===== src/rtl/ped_request_conditioner.sv =====
// rtl/ped_request_conditioner.sv - sync/debounce of pedestrian and emergency inputs, held ped request FSM
module ped_request_conditioner #(
  parameter int DEBOUNCE_CYCLES  = 4,
  parameter int COOLDOWN_CYCLES  = 16,
  parameter int EMER_HOLD_CYCLES = 8,
  parameter int CNT_W            = 8
) (
  input  logic             clk,
  input  logic             reset,
  input  logic             ped_btn_raw,
  input  logic             emergency_raw,
  input  logic             walk,
  output logic             ped_btn,
  output logic             emergency,
  output logic             wait_lamp,
  output logic [CNT_W-1:0] press_count
);

  localparam int DW = $clog2(DEBOUNCE_CYCLES + 1);
  localparam int CW = $clog2(COOLDOWN_CYCLES + 1);
  localparam int HW = $clog2(EMER_HOLD_CYCLES + 1);

  typedef enum logic [1:0] {IDLE, PENDING, SERVING, COOLDOWN} state_t;

  logic          btn_s1, btn_s2, emer_s1, emer_s2;
  logic          deb_btn, deb_btn_q, deb_emer;
  logic [DW-1:0] btn_cnt, emer_cnt;
  logic [HW-1:0] hold;
  logic [CW-1:0] cool_cnt;
  logic          deferred;
  state_t        state;
  logic          press, accept, emer_fall_now;

  always_ff @(posedge clk or negedge reset) begin
    if (!reset) begin
      btn_s1  <= 1'b0;
      btn_s2  <= 1'b0;
      emer_s1 <= 1'b0;
      emer_s2 <= 1'b0;
    end else begin
      btn_s1  <= ped_btn_raw;
      btn_s2  <= btn_s1;
      emer_s1 <= emergency_raw;
      emer_s2 <= emer_s1;
    end
  end

  always_ff @(posedge clk or negedge reset) begin
    if (!reset) begin
      deb_btn   <= 1'b0;
      deb_btn_q <= 1'b0;
      btn_cnt   <= '0;
    end else begin
      deb_btn_q <= deb_btn;
      if (btn_s2 == deb_btn) begin
        btn_cnt <= '0;
      end else if (btn_cnt == DW'(DEBOUNCE_CYCLES - 1)) begin
        deb_btn <= ~deb_btn;
        btn_cnt <= '0;
      end else begin
        btn_cnt <= btn_cnt + DW'(1);
      end
    end
  end

  // Hold loads on the same edge deb_emer drops, so the stretch needs no extra cycle.
  assign emer_fall_now = deb_emer && !emer_s2 && (emer_cnt == DW'(DEBOUNCE_CYCLES - 1));

  always_ff @(posedge clk or negedge reset) begin
    if (!reset) begin
      deb_emer  <= 1'b0;
      emer_cnt  <= '0;
      hold      <= '0;
      emergency <= 1'b0;
    end else begin
      if (emer_s2 == deb_emer) begin
        emer_cnt <= '0;
      end else if (emer_cnt == DW'(DEBOUNCE_CYCLES - 1)) begin
        deb_emer <= ~deb_emer;
        emer_cnt <= '0;
      end else begin
        emer_cnt <= emer_cnt + DW'(1);
      end
      if (emer_fall_now)
        hold <= HW'(EMER_HOLD_CYCLES);
      else if (hold != '0)
        hold <= hold - HW'(1);
      emergency <= deb_emer | (hold != '0);
    end
  end

  assign press  = deb_btn & ~deb_btn_q;
  assign accept = press & (((state == IDLE) & ~walk) | ((state == COOLDOWN) & ~deferred));

  always_ff @(posedge clk or negedge reset) begin
    if (!reset)
      press_count <= '0;
    else if (accept && (press_count != {CNT_W{1'b1}}))
      press_count <= press_count + CNT_W'(1);
  end

  // While emergency is high only press capture proceeds; walk and the cooldown timer are frozen.
  always_ff @(posedge clk or negedge reset) begin
    if (!reset) begin
      state    <= IDLE;
      cool_cnt <= '0;
      deferred <= 1'b0;
      ped_btn  <= 1'b0;
    end else begin
      case (state)
        IDLE: begin
          if (press && !walk) begin
            state   <= PENDING;
            ped_btn <= 1'b1;
          end
        end
        PENDING: begin
          if (walk && !emergency) begin
            state   <= SERVING;
            ped_btn <= 1'b0;
          end
        end
        SERVING: begin
          if (!walk && !emergency) begin
            state    <= COOLDOWN;
            cool_cnt <= CW'(COOLDOWN_CYCLES);
          end
        end
        COOLDOWN: begin
          if (emergency) begin
            if (press) deferred <= 1'b1;
          end else if (cool_cnt == CW'(1)) begin
            deferred <= 1'b0;
            if (deferred || press) begin
              state   <= PENDING;
              ped_btn <= 1'b1;
            end else begin
              state <= IDLE;
            end
          end else begin
            cool_cnt <= cool_cnt - CW'(1);
            if (press) deferred <= 1'b1;
          end
        end
        default: state <= IDLE;
      endcase
    end
  end

  assign wait_lamp = ped_btn;

endmodule


===== config.mk =====
export PLATFORM = ihp-sg13g2
export DESIGN_NAME = ped_request_conditioner
export DESIGN_NICKNAME = d
export VERILOG_FILES = /design/src/rtl/ped_request_conditioner.sv
export SDC_FILE = /design/constraint.sdc
export NUM_CORES = 1
export LEC_CHECK = 0
export ABC_CLOCK_PERIOD_IN_PS = 1170
export BUFFER_PORTS_ARGS = -buffer_cell sg13g2_buf_1
export CAP_MARGIN = 15
export CORE_MARGIN = 22
export CORE_UTILIZATION = 34
export CTS_CLUSTER_SIZE = 7
export DETAILED_ROUTE_END_ITERATION = 16
export GPL_TIMING_DRIVEN = 0
export PLACE_DENSITY_LB_ADDON = 0.15
export RECOVER_POWER = 50
export SETUP_SLACK_MARGIN = 0.3
export SYNTH_ARGS = -nofsm -noshare
export SYNTH_HDL_FRONTEND = slang
export SYNTH_SLANG_ARGS = --single-unit
export TNS_END_PERCENT = 20

===== constraint.sdc =====
create_clock -name clk -period 1.17 [get_ports clk]
set_input_delay 0.351 -clock clk [delete_from_list [all_inputs] [get_ports clk]]
set_output_delay 0.351 -clock clk [all_outputs]
set_load 0.01 [all_outputs]

== Word-level counts from Yosys, hierarchy flattened ==
Cells that the tools add are included.

* Memories kept: 0
* RAM bits: 0
* ROM bits: 0
* Latch bits: 0
* Register bits: 35
* Input port bits: 5
* Word-level logic and storage cells: 96
* Output and inout port bits: 11

* Div/mod/pow operators: 0
* Muxes and demuxes: 26
* Multipliers: 0
* Shifts and indexed selects: 0
* Add/subtract/negate cells: 5
* Magnitude comparators: 0
* Equality and inequality tests: 16
* Bitwise operators: 13
* Reductions and logical operators: 20

{| class="wikitable"
|+ Operator list
! cell !! number
|-
| 2-to-1 mux 5 bit || 3
|-
| 2-to-1 mux 3 bit || 4
|-
| 2-to-1 mux 2 bit || 5
|-
| case mux 5 bit (2 select lines) || 1
|-
| 2-to-1 mux 1 bit || 9
|-
| adder 8 x 1 -> 8 bit, second input constant || 1
|-
| 2-to-1 mux 4 bit || 2
|-
| inequality test 2 bit, second input constant || 4
|-
| inequality test 8 bit, second input constant || 1
|-
| case mux 2 bit (4 select lines) || 1
|-
| inverter 1 bit || 7
|-
| adder 3 x 1 -> 3 bit, second input constant || 2
|-
| equality test 3 x 2 -> 1 bit, second input constant || 2
|-
| logical AND 1 bit || 6
|-
| inequality test 2 x 1 -> 1 bit, second input constant || 3
|-
| AND reduction 6 bit || 1
|-
| equality test 5 x 1 -> 1 bit, second input constant || 1
|-
| AND reduction 5 bit || 1
|-
| subtractor 5 x 1 -> 5 bit, second input constant || 1
|-
| bitwise AND 1 bit || 4
|-
| equality test 2 bit, second input constant || 2
|-
| AND reduction 2 bit || 2
|-
| AND reduction 4 bit || 1
|-
| nonzero test 2 bit || 2
|-
| other kinds (10) || 14
|}

== Logic depth before layout (Yosys ltp) ==
Gate-level depths: netlist of the first run.

* Depth in word-level cells: 7
* Depth in mapped cells: 5

== Worst setup path after synthesis of the first run ==
No wires, ideal clock.

* Path kind: in2reg
* From: in walk
* To: reg press_count[4]
* Path buffers: 0
* Setup slack: 0.138 ns
* Arrival: 0.913 ns
* Setup time: 0.119 ns
* Stages: 4
* Required time: 1.051 ns
* Path through: or3_1 a21oi_2 nand4_1 mux2_1

* Word-level cells in the longest chain between the ends: 5

{| class="wikitable"
|+ Ends and longest elaborated chain
! element !! RTL line !! text
|-
| from (decl) || 12 || <nowiki>input logic walk,</nowiki>
|-
| inverter 1 bit || 93 || <nowiki>assign accept = press & (((state == IDLE) & ~walk) | ((state == COOLDOWN) & ~deferred));</nowiki>
|-
| bitwise AND 1 bit || 93 ||
|-
| OR 1 bit || 93 ||
|-
| bitwise AND 1 bit || 93 ||
|-
| logical AND 1 bit || 98 || <nowiki>else if (accept && (press_count != {CNT_W{1'b1}}))</nowiki>
|-
| to (signal assigned) || 99 || <nowiki>press_count <= press_count + CNT_W'(1);</nowiki>
|-
| to (decl) || 16 || <nowiki>output logic [CNT_W-1:0] press_count</nowiki>
|}

No other way between the ends.
A chain may end at the register's enable or synchronous reset.

== Final worst setup path of the first run ==
* From: reg state[1]
* To: reg press_count[6]

* Word-level cells in the longest chain between the ends: 5
* Elaborated cells between the ends (all ways): 7
* Classes of those cells: eq/ne (1); bitwise (4); reduce/logical (2)

{| class="wikitable"
|+ Ends and longest elaborated chain
! element !! RTL line !! text
|-
| from (decl) || 31 || <nowiki>state_t state;</nowiki>
|-
| from (signal assigned) || 105 || <nowiki>state <= IDLE;</nowiki>
|-
| from (signal assigned) || 113 || <nowiki>state <= PENDING;</nowiki>
|-
| from (signal assigned) || 119 || <nowiki>state <= SERVING;</nowiki>
|-
| equality test 2 bit / logical NOT 2 bit (equally long branches) || 93 ||
|-
| bitwise AND 1 bit || 93 ||
|-
| OR 1 bit (*) || 93 ||
|-
| bitwise AND 1 bit (*) || 93 ||
|-
| logical AND 1 bit (*) || 98 ||
|}

Mark *: on every way between the ends. The rest lies on a longest branch, timed or not.

==> results of run 1 <==
==> final cells by class <==
class | instances | area (um^2)
fillers | 528 | 4890
flip-flops and latches | 35 | 1720
multi-input cells | 115 | 1220
repair buffers | 40 | 377
clock buffers | 9 | 131
inverters | 12 | 65.3
plain buffers | 4 | 63.5
clock inverters | 5 | 27.2
==> power breakdown <==
| part | internal (mW) | switching [mW] |
|---|---|---|
| sequential | 2.02 | 0.188 |
| combinational | 0.508 | 0.482 |
| clock | 0.294 | 0.277 |
==> routing by layer <==
metal	share of wire, %	global-route usage, %	routed length (um)
Metal4	2.9	0	144
Metal2	56	9.73	2740
Metal3	41	5.54	2030
Metal5	0	0	0
==> state kept, by name (all words and copies together) (netlist names), 2 cells and up <==
register,cells
state,2
hold,4
cool_cnt,5
press_count,8
emer_cnt,3
btn_cnt,3
==> repair_timing <==
item                                    4_1_cts  5_1_grt
endpoints found under the setup margin       29       30
gates resized for setup                      17       12
hold endpoints to repair                      0        0
pin swaps                                     5        6
setup buffers                                10        6
hold buffers                                  0        0
==> path summary, 6_finish.rpt <==
path / from / cells after the start / slack [ps] / to
setup / recovery: state[1] / 6 / 150 / press_count[6]
hold reg to reg: btn_s1 / 0 / 200 / btn_s2
hold / removal: btn_s1 / 0 / 200 / btn_s2
max in group asynchronous: reset / 3 / 370 / deferred
min in group asynchronous: reset / 2 / 490 / state[1]
setup reg to reg: state[1] / 6 / 150 / press_count[6]
==> stage by stage <==
stage	instance area, um^2	util (%)	cells	worst slack, ps
after floorplan	2990	-	166	168
after global placement	3100	36.5	181	-259
after detailed placement	3170	37.3	190	-66.8
after CTS	3510	41.3	214	155
after global routing	3600	42.4	220	85.0
final	3600	42.4	220	155
==> kinds of logic after synthesis <==
logic type | count (synthesis) | synth area share [%]
simple gates | 67 | 20.3
compound gates | 36 | 12.1
flops | 35 | 57.3
buf+inv | 16 | 3.70
mux | 7 | 4.24
xor+xnor | 5 | 2.42
==> cells in the final DEF (no fill, tap or decap), types with 3 or more instances in the layout <==
cell type  Yosys  layout
nor2_1        17      15
nand3_1        5       5
nor2b_1        4       3
nand2_1       12      10
inv_1         12      17
dfrbpq_2       0       5
a221oi_1       3       3
buf_4          0      11
nand2b_1       4       4
buf_1          3      35
buf_8          1       4
a21o_1         3       3
nor3_1         6       5
xnor2_1        4       4
nor4_1         4       3
mux2_1         7       7
o21ai_1       18      18
dfrbpq_1      35      30
a21oi_1       10       9
==> worst register-to-register path: cells and delay by family, from the launching register on <==
family / cells / stage delay [ps]
and+or+nand+nor: 2 / 270
DFF: 1 / 190
muxes: 1 / 160
AOI/OAI and AO/OA: 1 / 140
buffers and inverters: 2 / 130
==> run_summary.xml, run 1 <==
<?xml version="1.0" encoding="UTF-8"?>
<metrics>
  <group name="status">
    <metric name="run_status" unit="">finished, final reports clean</metric>
  </group>
  <group name="power_and_ir_drop">
    <metric name="peakVddDrop" unit="V">0.00436</metric>
    <metric name="static-leakage-power" unit="nW">321</metric>
    <metric name="power_total" unit="mW">3.77</metric>
    <metric name="power_density" unit="nW/um^2">1050</metric>
  </group>
  <group name="synth">
    <metric name="synthesis_warnings" unit="">1</metric>
    <metric name="syn-mean-instance-area" unit="um^2">18.0</metric>
    <metric name="post_synthesis_cell_area" unit="um^2">2990</metric>
    <metric name="synthDistinctLibCells" unit="">29</metric>
    <metric name="synth_seq_cells" unit="">35</metric>
    <metric name="synth.largest_area_cell" unit="">dfrbpq_1</metric>
    <metric name="post-synth-top-count-cell" unit="">dfrbpq_1</metric>
    <metric name="netlist_top_cells_area" unit="">dfrbpq_1 (57%), o21ai_1 (5.5%), mux2_1 (4.2%)</metric>
    <metric name="synth.top_cells.by_count" unit="">dfrbpq_1 (35), o21ai_1 (18), nor2_1 (17)</metric>
    <metric name="syn_inst" unit="">166</metric>
    <metric name="synth.top_cell.area_share" unit="%">57.3</metric>
    <metric name="ys_seq_area_share" unit="%">57.3</metric>
    <metric name="synth-main-ff-cell" unit="">dfrbpq_1</metric>
    <metric name="syn-num-nets" unit="">171</metric>
  </group>
  <group name="timing">
    <metric name="setup_tns_final" unit="ps">0</metric>
    <metric name="rsz0062_at_grt" unit="">yes</metric>
    <metric name="min_period_over_period" unit="%">86.8</metric>
    <metric name="max_clock_freq" unit="MHz">985</metric>
    <metric name="pins_over_their_fanout_limit" unit="">0</metric>
    <metric name="worstMarginPinSlew" unit="ps">359</metric>
    <metric name="relSlewSlack" unit="%">85.7</metric>
    <metric name="number_of_setup_violations_in_the_final_report" unit="">0</metric>
    <metric name="hold-worst-slack" unit="ps">196</metric>
    <metric name="timing_hold_violations_final" unit="">0</metric>
    <metric name="slew_viol_final" unit="">0</metric>
    <metric name="post-route-min-period" unit="ps">1020</metric>
    <metric name="fin_skew" unit="ps">5.32</metric>
  </group>
  <group name="floorplanning">
    <metric name="tapCellCount" unit="">0</metric>
    <metric name="io_pins" unit="">16</metric>
    <metric name="core_region_area" unit="um^2">8490</metric>
    <metric name="placement_rows" unit="">24</metric>
    <metric name="initial_core_util" unit="%">35.3</metric>
    <metric name="fp.dieW" unit="um">138</metric>
    <metric name="chipHeight" unit="um">138</metric>
    <metric name="die-area" unit="um^2">19000</metric>
  </group>
  <group name="clock_network">
    <metric name="worst_skew_pair.late_latency" unit="ps">220</metric>
    <metric name="tritoncts_clock_tree" unit="">built</metric>
    <metric name="clockRootBuffer" unit="">buf_4</metric>
    <metric name="cts_htree_levels" unit="">3</metric>
    <metric name="clk_path_buf_depth" unit="">2</metric>
    <metric name="clk_transition_reported_paths" unit="ps">40</metric>
    <metric name="cts.sink_count" unit="">35</metric>
    <metric name="numCtsBuffers" unit="">9</metric>
  </group>
  <group name="cells_and_area">
    <metric name="flow.area_growth_from_synthesis" unit="%">20.4</metric>
    <metric name="proportion_of_layout_cells_with_a_drive_suffix_above_1" unit="%">16.8</metric>
    <metric name="nNetsFinal" unit="">222</metric>
    <metric name="antenna_cells_inserted" unit="">0</metric>
  </group>
  <group name="setup_path">
    <metric name="critPathArrivalTime" unit="ps">1120</metric>
    <metric name="crit_chain" unit="">buf_8 &gt; buf_16 &gt; nand3b_1 &gt; a21oi_2 &gt; nand3_1 &gt; mux2_1</metric>
    <metric name="critical-path-slowest-cell" unit="">dfrbpq_2</metric>
    <metric name="timing.critical_path.to_type" unit="">flip-flop</metric>
    <metric name="critical_path.max_stage_delay" unit="ps">190</metric>
    <metric name="path_class" unit="">flip-flop to flip-flop</metric>
    <metric name="path_buf_inv" unit="">2</metric>
    <metric name="required" unit="ps">1270</metric>
    <metric name="critical_path.top_delay_family" unit="">simple AND/OR/NAND/NOR gates</metric>
    <metric name="timing.critical_path.fanout_max" unit="">5</metric>
    <metric name="startpoint_type" unit="">flip-flop</metric>
  </group>
  <group name="placed_design">
    <metric name="dpl_wire_length" unit="mm">3.39</metric>
    <metric name="io_buffer_count" unit="">15</metric>
    <metric name="gp_congestion" unit="">0.475</metric>
  </group>
  <group name="drt">
    <metric name="num_vias" unit="">1339</metric>
    <metric name="post_drt_wl_per_cell" unit="um">22.3</metric>
    <metric name="dr.first_iter.drc_count" unit="">51</metric>
    <metric name="drt_pass1_iterations" unit="">4</metric>
    <metric name="detail_route.wirelength" unit="mm">4.92</metric>
    <metric name="route.antenna.remaining_nets" unit="">0</metric>
    <metric name="viasPerCell" unit="">6.09</metric>
    <metric name="post-route-drc-count" unit="">0</metric>
  </group>
  <group name="min_path">
    <metric name="holdCritPathClass" unit="">flip-flop to flip-flop</metric>
  </group>
  <group name="run">
    <metric name="cap_viol_max_count" unit="">0</metric>
  </group>
  <group name="grt">
    <metric name="first_global_vias" unit="">1329</metric>
    <metric name="wire_length_of_the_first_global_routing_pass" unit="mm">7.95</metric>
    <metric name="grt_max_degree" unit="">9</metric>
    <metric name="number_of_antenna_violations_at_the_first_check_in_global_routing" unit="">0</metric>
    <metric name="gr-usage-all-layers" unit="%">3.68</metric>
    <metric name="grt_overflow" unit="">0</metric>
  </group>
</metrics>
No activity file was read; power rests on OpenSTA's default activity.
==> inputs of run 2 (changes only) <==
- CTS_BUF_LIST: default -> sg13g2_buf_16
==> run 2 against run 1 <==
Compared with the run above: worst setup slack got worse by 13 ps; via count decreased by 2.0%; final cell count unchanged; fmax decreased by 1.2%; register-to-register slack about the same; sequential cell count unchanged; die area unchanged; total power increased by 25%; global-route usage about the same; critical path type unchanged; critical endpoint is now press_count[2]; largest power group unchanged.
==> run_summary.xml, run 2 (synthesized netlist as in run 1, its figures left out) <==
<?xml version="1.0" encoding="UTF-8"?>
<metrics>
  <group name="status">
    <metric name="run_status" unit="">finished, final reports clean</metric>
  </group>
  <group name="floorplanning">
    <metric name="placement_rows" unit="">24</metric>
    <metric name="chipHeight" unit="um">138</metric>
    <metric name="fp.dieW" unit="um">138</metric>
    <metric name="core_region_area" unit="um^2">8490</metric>
    <metric name="tapCellCount" unit="">0</metric>
    <metric name="io_pins" unit="">16</metric>
    <metric name="initial_core_util" unit="%">35.3</metric>
    <metric name="die-area" unit="um^2">19000</metric>
  </group>
  <group name="cells_and_area">
    <metric name="layout.cells.most_common_list" unit="">buf_1 (36), dfrbpq_1 (30), o21ai_1 (18)</metric>
    <metric name="regMostFlops" unit="">press_count</metric>
    <metric name="antenna_cells_inserted" unit="">0</metric>
    <metric name="final.fill_count" unit="">506</metric>
    <metric name="largest_registers" unit="">press_count: 8 flops, cool_cnt: 5 flops, hold: 4 flops</metric>
    <metric name="nNetsFinal" unit="">222</metric>
    <metric name="proportion_of_layout_cells_with_a_drive_suffix_above_1" unit="%">16.4</metric>
    <metric name="most_common_cell_after_layout_fill_and_taps_aside" unit="">buf_1</metric>
    <metric name="flip_flop_count_of_the_largest_register_all_copies_and_words_added" unit="">8</metric>
    <metric name="flow.area_growth_from_synthesis" unit="%">29.0</metric>
  </group>
  <group name="setup_path">
    <metric name="startpoint_type" unit="">flip-flop</metric>
    <metric name="required" unit="ps">1210</metric>
    <metric name="launching_element_of_the_worst_setup_path" unit="">state[1]</metric>
    <metric name="timing.critical_path.fanout_max" unit="">5</metric>
    <metric name="critPathArrivalTime" unit="ps">1070</metric>
    <metric name="timing.rr.start" unit="">state[1]</metric>
    <metric name="timing.critical_path.to_type" unit="">flip-flop</metric>
    <metric name="path_class" unit="">flip-flop to flip-flop</metric>
  </group>
  <group name="power_and_ir_drop">
    <metric name="power_density" unit="nW/um^2">1220</metric>
    <metric name="power.switching_fraction" unit="%">22.8</metric>
    <metric name="p_int" unit="mW">3.64</metric>
    <metric name="static-leakage-power" unit="nW">315</metric>
    <metric name="switch_pwr" unit="mW">1.08</metric>
    <metric name="power.sequential.fraction" unit="%">47.0</metric>
    <metric name="clock_power_share" unit="%">32.6</metric>
    <metric name="peakVddDrop" unit="V">0.00933</metric>
    <metric name="comb_power_share" unit="%">20.4</metric>
  </group>
  <group name="grt">
    <metric name="grt_max_degree" unit="">9</metric>
    <metric name="first_global_vias" unit="">1329</metric>
    <metric name="wire_length_of_the_first_global_routing_pass" unit="mm">7.82</metric>
    <metric name="grt_overflow" unit="">0</metric>
    <metric name="gr-usage-all-layers" unit="%">3.64</metric>
    <metric name="number_of_antenna_violations_at_the_first_check_in_global_routing" unit="">0</metric>
  </group>
  <group name="timing">
    <metric name="min_period_over_period" unit="%">87.8</metric>
    <metric name="max_clock_freq" unit="MHz">973</metric>
    <metric name="setup_tns_final" unit="ps">0</metric>
    <metric name="fin_skew" unit="ps">2.18</metric>
    <metric name="rsz0062_at_grt" unit="">yes</metric>
    <metric name="setup_slack" unit="ps">142</metric>
    <metric name="pins_over_their_fanout_limit" unit="">0</metric>
    <metric name="number_of_setup_violations_in_the_final_report" unit="">0</metric>
    <metric name="worstMarginPinSlew" unit="ps">367</metric>
    <metric name="relSlewSlack" unit="%">85.3</metric>
    <metric name="post-route-min-period" unit="ps">1030</metric>
    <metric name="slew_viol_final" unit="">0</metric>
    <metric name="timing_hold_violations_final" unit="">0</metric>
  </group>
  <group name="drt">
    <metric name="drt_pass1_iterations" unit="">4</metric>
    <metric name="route.antenna.remaining_nets" unit="">0</metric>
    <metric name="viasPerCell" unit="">5.96</metric>
    <metric name="post_drt_wl_per_cell" unit="um">22.2</metric>
    <metric name="post-route-drc-count" unit="">0</metric>
    <metric name="detail_route.wirelength" unit="mm">4.88</metric>
    <metric name="dr.first_iter.drc_count" unit="">64</metric>
    <metric name="num_vias" unit="">1312</metric>
  </group>
  <group name="placed_design">
    <metric name="gp_congestion" unit="">0.475</metric>
    <metric name="io_buffer_count" unit="">15</metric>
    <metric name="dp_slack" unit="ps">-66.8</metric>
    <metric name="dpl_wire_length" unit="mm">3.39</metric>
  </group>
  <group name="clock_network">
    <metric name="postCtsHoldBufs" unit="">0</metric>
    <metric name="clockRootBuffer" unit="">buf_16</metric>
    <metric name="clk_path_buf_depth" unit="">2</metric>
    <metric name="tritoncts_clock_tree" unit="">built</metric>
    <metric name="worst_skew_pair.late_latency" unit="ps">160</metric>
    <metric name="cts.sink_count" unit="">35</metric>
    <metric name="numCtsBuffers" unit="">9</metric>
    <metric name="cts_htree_levels" unit="">3</metric>
    <metric name="clk_transition_reported_paths" unit="ps">20</metric>
  </group>
  <group name="min_path">
    <metric name="min_from" unit="">btn_s1</metric>
    <metric name="holdCritPathClass" unit="">flip-flop to flip-flop</metric>
  </group>
  <group name="run">
    <metric name="cap_viol_max_count" unit="">0</metric>
  </group>
</metrics>
run 2: cell types whose count changed in the layout (fill, tap and decap cells not counted):
cell     delta
buf_16      +9
buf_4       -9
buf_1       +1
buf_8       -1
inv_1       -1
inv_2       +1
nand2_1     +1
nand2_2     -1
run 2: repair_timing:
item,4_1_cts,5_1_grt
resized for setup,13,16
pin swaps,7,4
setup endpoints to repair,36,41
setup buffers,10,6
cloned,0,0
run 2: final timing paths:
| check | endpoint | slack [ps] | depth (start not counted) |
|---|---|---|---|
| worst max-delay path | press_count[2] | 140 | 7 |
| worst min-delay path | btn_s2 | 190 | 0 |
| worst max register to register | press_count[2] | 140 | 7 |
| worst min register to register | btn_s2 | 190 | 0 |
| max in group asynchronous | hold[2] | 310 | 3 |
| min in group asynchronous | state[1] | 560 | 2 |
run 2: final cells by class:
| type | count | area [um^2] | area share (%) |
|---|---|---|---|
| Timing Repair Buffer | 40 | 363 | 9.39 |
| Multi-Input combinational cell | 115 | 1210 | 31.4 |
| Clock buffer | 9 | 408 | 10.6 |
| Buffer | 4 | 61.7 | 1.60 |
| Inverter | 12 | 67.1 | 1.74 |
| Sequential cell | 35 | 1720 | 44.6 |
| Clock inverter | 5 | 27.2 | 0.705 |
run 2: power by group through the flow:
stage                     clock (mW)  combinational [mW]  sequential, mW
after global routing            1.60                1.07            2.24
after global placement             0               0.703            2.20
after CTS                       1.56               0.895            2.21
final                           1.54               0.963            2.22
after detailed placement           0               0.742            2.21
after floorplan                    0               0.533            2.18
run 2: metal layers:
metal / vias to the layer above / GRT usage (%) / routed length [um]
Metal5: - / 0 / 0
Metal4: 0 / 0 / 76
Metal3: 15 / 5.65 / 1990
Metal2: 587 / 9.39 / 2810
Metal1: 710 / - / -
run 2: worst max-delay path, cell delays in order, from the launching register on:
cell	delay [ps]
dfrbpq_1	190
buf_8	80
buf_16	60
nand3b_1	130
a21oi_2	140
buf_2	120
and4_1	150
nor2_1	40
run 2: through the flow:
step	instance area (um^2)	std cells	total power, mW	util [%]	hold slack [ps]
6_report	3860	220	4.72	45.5	191
5_1_grt	3860	220	4.91	45.5	198
4_1_cts	3750	214	4.66	44.1	193
3_5_place_dp	3170	190	2.95	37.3	187
3_3_place_gp	3100	181	2.90	36.5	185
2_1_floorplan	2990	166	2.72	-	184
==> inputs of run 3 (changes only) <==
==> constraint.sdc (replaced) <==
create_clock -name clk -period 1.17 [get_ports clk]
set_input_delay 0.2925 -clock clk [delete_from_list [all_inputs] [get_ports clk]]
set_output_delay 0.2925 -clock clk [all_outputs]
set_load 0.01 [all_outputs]
==> run 3 against run 2 <==
Compared with the run above: sequential power about the same; routed wire length shrank 1.9%; worst setup slack improved by 8.8 ps; clock power about the same; critical path type unchanged; largest power group unchanged; via count fell by 0.91%; core utilization down 0.81 points.
==> run_summary.xml, run 3 (synthesized netlist as in run 1, its figures left out) <==
<?xml version="1.0" encoding="UTF-8"?>
<metrics>
  <group name="power_and_ir_drop">
    <metric name="switch_pwr" unit="mW">1.05</metric>
    <metric name="power.sequential.fraction" unit="%">47.7</metric>
    <metric name="static-leakage-power" unit="nW">318</metric>
    <metric name="clock_power_share" unit="%">33.2</metric>
    <metric name="power.switching_fraction" unit="%">22.6</metric>
    <metric name="power_total" unit="mW">4.64</metric>
    <metric name="peakVddDrop" unit="V">0.00568</metric>
    <metric name="power_density" unit="nW/um^2">1220</metric>
    <metric name="p_int" unit="mW">3.59</metric>
    <metric name="comb_power_share" unit="%">19.1</metric>
  </group>
  <group name="clock_network">
    <metric name="cts.sink_count" unit="">35</metric>
    <metric name="postCtsHoldBufs" unit="">0</metric>
    <metric name="clk_transition_reported_paths" unit="ps">20</metric>
    <metric name="cts_htree_levels" unit="">3</metric>
    <metric name="tritoncts_clock_tree" unit="">built</metric>
    <metric name="worst_skew_pair.late_latency" unit="ps">160</metric>
    <metric name="clockRootBuffer" unit="">buf_16</metric>
    <metric name="clk_path_buf_depth" unit="">2</metric>
    <metric name="numCtsBuffers" unit="">9</metric>
  </group>
  <group name="floorplanning">
    <metric name="initial_core_util" unit="%">35.3</metric>
    <metric name="placement_rows" unit="">24</metric>
    <metric name="fp.dieW" unit="um">138</metric>
    <metric name="chipHeight" unit="um">138</metric>
    <metric name="die-area" unit="um^2">19000</metric>
    <metric name="io_pins" unit="">16</metric>
    <metric name="tapCellCount" unit="">0</metric>
    <metric name="core_region_area" unit="um^2">8490</metric>
  </group>
  <group name="setup_path">
    <metric name="critPathArrivalTime" unit="ps">1060</metric>
    <metric name="timing.critical_path.fanout_max" unit="">5</metric>
    <metric name="ff2ff_path_depth" unit="">7</metric>
    <metric name="path_class" unit="">flip-flop to flip-flop</metric>
    <metric name="startpoint_type" unit="">flip-flop</metric>
    <metric name="required" unit="ps">1210</metric>
    <metric name="timing.rr.start" unit="">state[1]</metric>
    <metric name="timing.critical_path.to_type" unit="">flip-flop</metric>
    <metric name="regToRegSetupSlack" unit="ps">150</metric>
    <metric name="r2r-end" unit="">press_count[2]</metric>
  </group>
  <group name="timing">
    <metric name="timing_hold_violations_final" unit="">0</metric>
    <metric name="pins_over_their_fanout_limit" unit="">0</metric>
    <metric name="min_period_over_period" unit="%">87.1</metric>
    <metric name="fin_skew" unit="ps">2.25</metric>
    <metric name="relSlewSlack" unit="%">85.3</metric>
    <metric name="worstMarginPinSlew" unit="ps">367</metric>
    <metric name="max_clock_freq" unit="MHz">981</metric>
    <metric name="rsz0062_at_grt" unit="">yes</metric>
    <metric name="post-route-min-period" unit="ps">1020</metric>
    <metric name="slew_viol_final" unit="">0</metric>
    <metric name="number_of_setup_violations_in_the_final_report" unit="">0</metric>
  </group>
  <group name="run">
    <metric name="cap_viol_max_count" unit="">0</metric>
  </group>
  <group name="cells_and_area">
    <metric name="antenna_cells_inserted" unit="">0</metric>
    <metric name="largest_registers" unit="">press_count: 8 flops, cool_cnt: 5 flops, hold: 4 flops</metric>
    <metric name="most_common_cell_after_layout_fill_and_taps_aside" unit="">buf_1</metric>
    <metric name="flip_flop_count_of_the_largest_register_all_copies_and_words_added" unit="">8</metric>
    <metric name="finish.cell_count_without_fillers" unit="">214</metric>
    <metric name="layout.cells.most_common_list" unit="">buf_1 (32), dfrbpq_1 (29), o21ai_1 (18)</metric>
    <metric name="flow.area_growth_from_synthesis" unit="%">26.7</metric>
    <metric name="regMostFlops" unit="">press_count</metric>
    <metric name="nNetsFinal" unit="">216</metric>
    <metric name="proportion_of_layout_cells_with_a_drive_suffix_above_1" unit="%">15.0</metric>
  </group>
  <group name="grt">
    <metric name="wire_length_of_the_first_global_routing_pass" unit="mm">7.79</metric>
    <metric name="grt_overflow" unit="">0</metric>
    <metric name="gr-usage-all-layers" unit="%">3.64</metric>
    <metric name="first_global_vias" unit="">1308</metric>
    <metric name="number_of_antenna_violations_at_the_first_check_in_global_routing" unit="">0</metric>
    <metric name="grt_max_degree" unit="">9</metric>
  </group>
  <group name="drt">
    <metric name="post_drt_wl_per_cell" unit="um">22.4</metric>
    <metric name="viasPerCell" unit="">6.07</metric>
    <metric name="wl_metal3" unit="mm">1.98</metric>
    <metric name="route.antenna.remaining_nets" unit="">0</metric>
    <metric name="wl_metal2" unit="mm">2.65</metric>
    <metric name="route.top_layer_used" unit="">Metal4</metric>
    <metric name="wl_metal4" unit="um">163</metric>
    <metric name="post-route-drc-count" unit="">0</metric>
    <metric name="dr.first_iter.drc_count" unit="">88</metric>
    <metric name="drt_pass1_iterations" unit="">4</metric>
    <metric name="num_vias" unit="">1300</metric>
    <metric name="detail_route.wirelength" unit="mm">4.79</metric>
  </group>
  <group name="min_path">
    <metric name="min_from" unit="">btn_s1</metric>
    <metric name="timing.hold.worst_endpoint" unit="">btn_s2</metric>
    <metric name="hold_depth" unit="">0</metric>
    <metric name="holdCritPathClass" unit="">flip-flop to flip-flop</metric>
  </group>
  <group name="placed_design">
    <metric name="io_buffer_count" unit="">15</metric>
    <metric name="dpl_wire_length" unit="mm">3.39</metric>
    <metric name="place.detailed.instances" unit="">190</metric>
    <metric name="gp_congestion" unit="">0.475</metric>
  </group>
  <group name="status">
    <metric name="run_status" unit="">finished, final reports clean</metric>
  </group>
</metrics>
==> run 3: cell count changes in the layout (fill, tap and decap cells not counted), sizes merged <==
| cell | before | now |
|---|---|---|
| buf | 53 | 47 |
==> run 3: final cells by class <==
| type | count | area (um^2) |
|---|---|---|
| Fill cell | 512 | 4700 |
| Sequential cell | 35 | 1730 |
| Multi-Input combinational cell | 115 | 1200 |
| Clock buffer | 9 | 408 |
| Timing Repair Buffer | 34 | 305 |
| Inverter | 12 | 65.3 |
| Buffer | 4 | 61.7 |
| Clock inverter | 5 | 27.2 |
==> run 3: how the worst max path moves through the flow <==
stage                   from        endpoint  slack, ps  depth (start not counted)
detailed placement      walk  press_count[6]         -8                          5
CTS                 state[1]  press_count[6]        170                          6
floorplan               walk  press_count[6]        230                          4
finish              state[1]  press_count[2]        150                          7
global route        state[1]  press_count[5]        100                          7
global placement       reset     cool_cnt[3]       -200                          1
==> run 3: metrics by stage <==
step | utilization, % | instance area [um^2] | setup TNS [ps] | setup WS [ps] | hold WS [ps]
after floorplan | - | 2990 | 0 | 227 | 184
after global routing | 44.7 | 3790 | 0 | 97.4 | 198
after detailed placement | 37.3 | 3170 | -8.25 | -8.25 | 187
after CTS | 43.6 | 3710 | 0 | 166 | 193
after global placement | 36.5 | 3100 | -6810 | -200 | 185
final | 44.7 | 3790 | 0 | 151 | 191
==> run 3: power by group through the flow <==
stage	logic [mW]	registers, mW	clock network (mW)
after detailed placement	0.742	2.21	0
after floorplan	0.533	2.18	0
after global routing	0.990	2.24	1.61
after global placement	0.703	2.20	0
after CTS	0.841	2.21	1.56
final	0.885	2.21	1.54
==> run 3: metal layers <==
metal | up-vias | global-route usage [%]
Metal5 | - | 0
Metal4 | 0 | 0
Metal1 | 695 | -
Metal2 | 577 | 9.48
Metal3 | 28 | 5.55
==> run 3: worst max-delay path, stage by stage, from the launching register on <==
cell      delay, ps
dfrbpq_2        180
buf_8            70
buf_16           60
nand3b_1        130
a21oi_2         140
buf_2           120
and4_1          150
nor2_1           40
==> run 3: timing repair <==
action | 4_1_cts | 5_1_grt
gates resized for setup | 11 | 13
pin swaps | 5 | 3
endpoints found under the setup margin | 17 | 20
setup buffers | 6 | 4
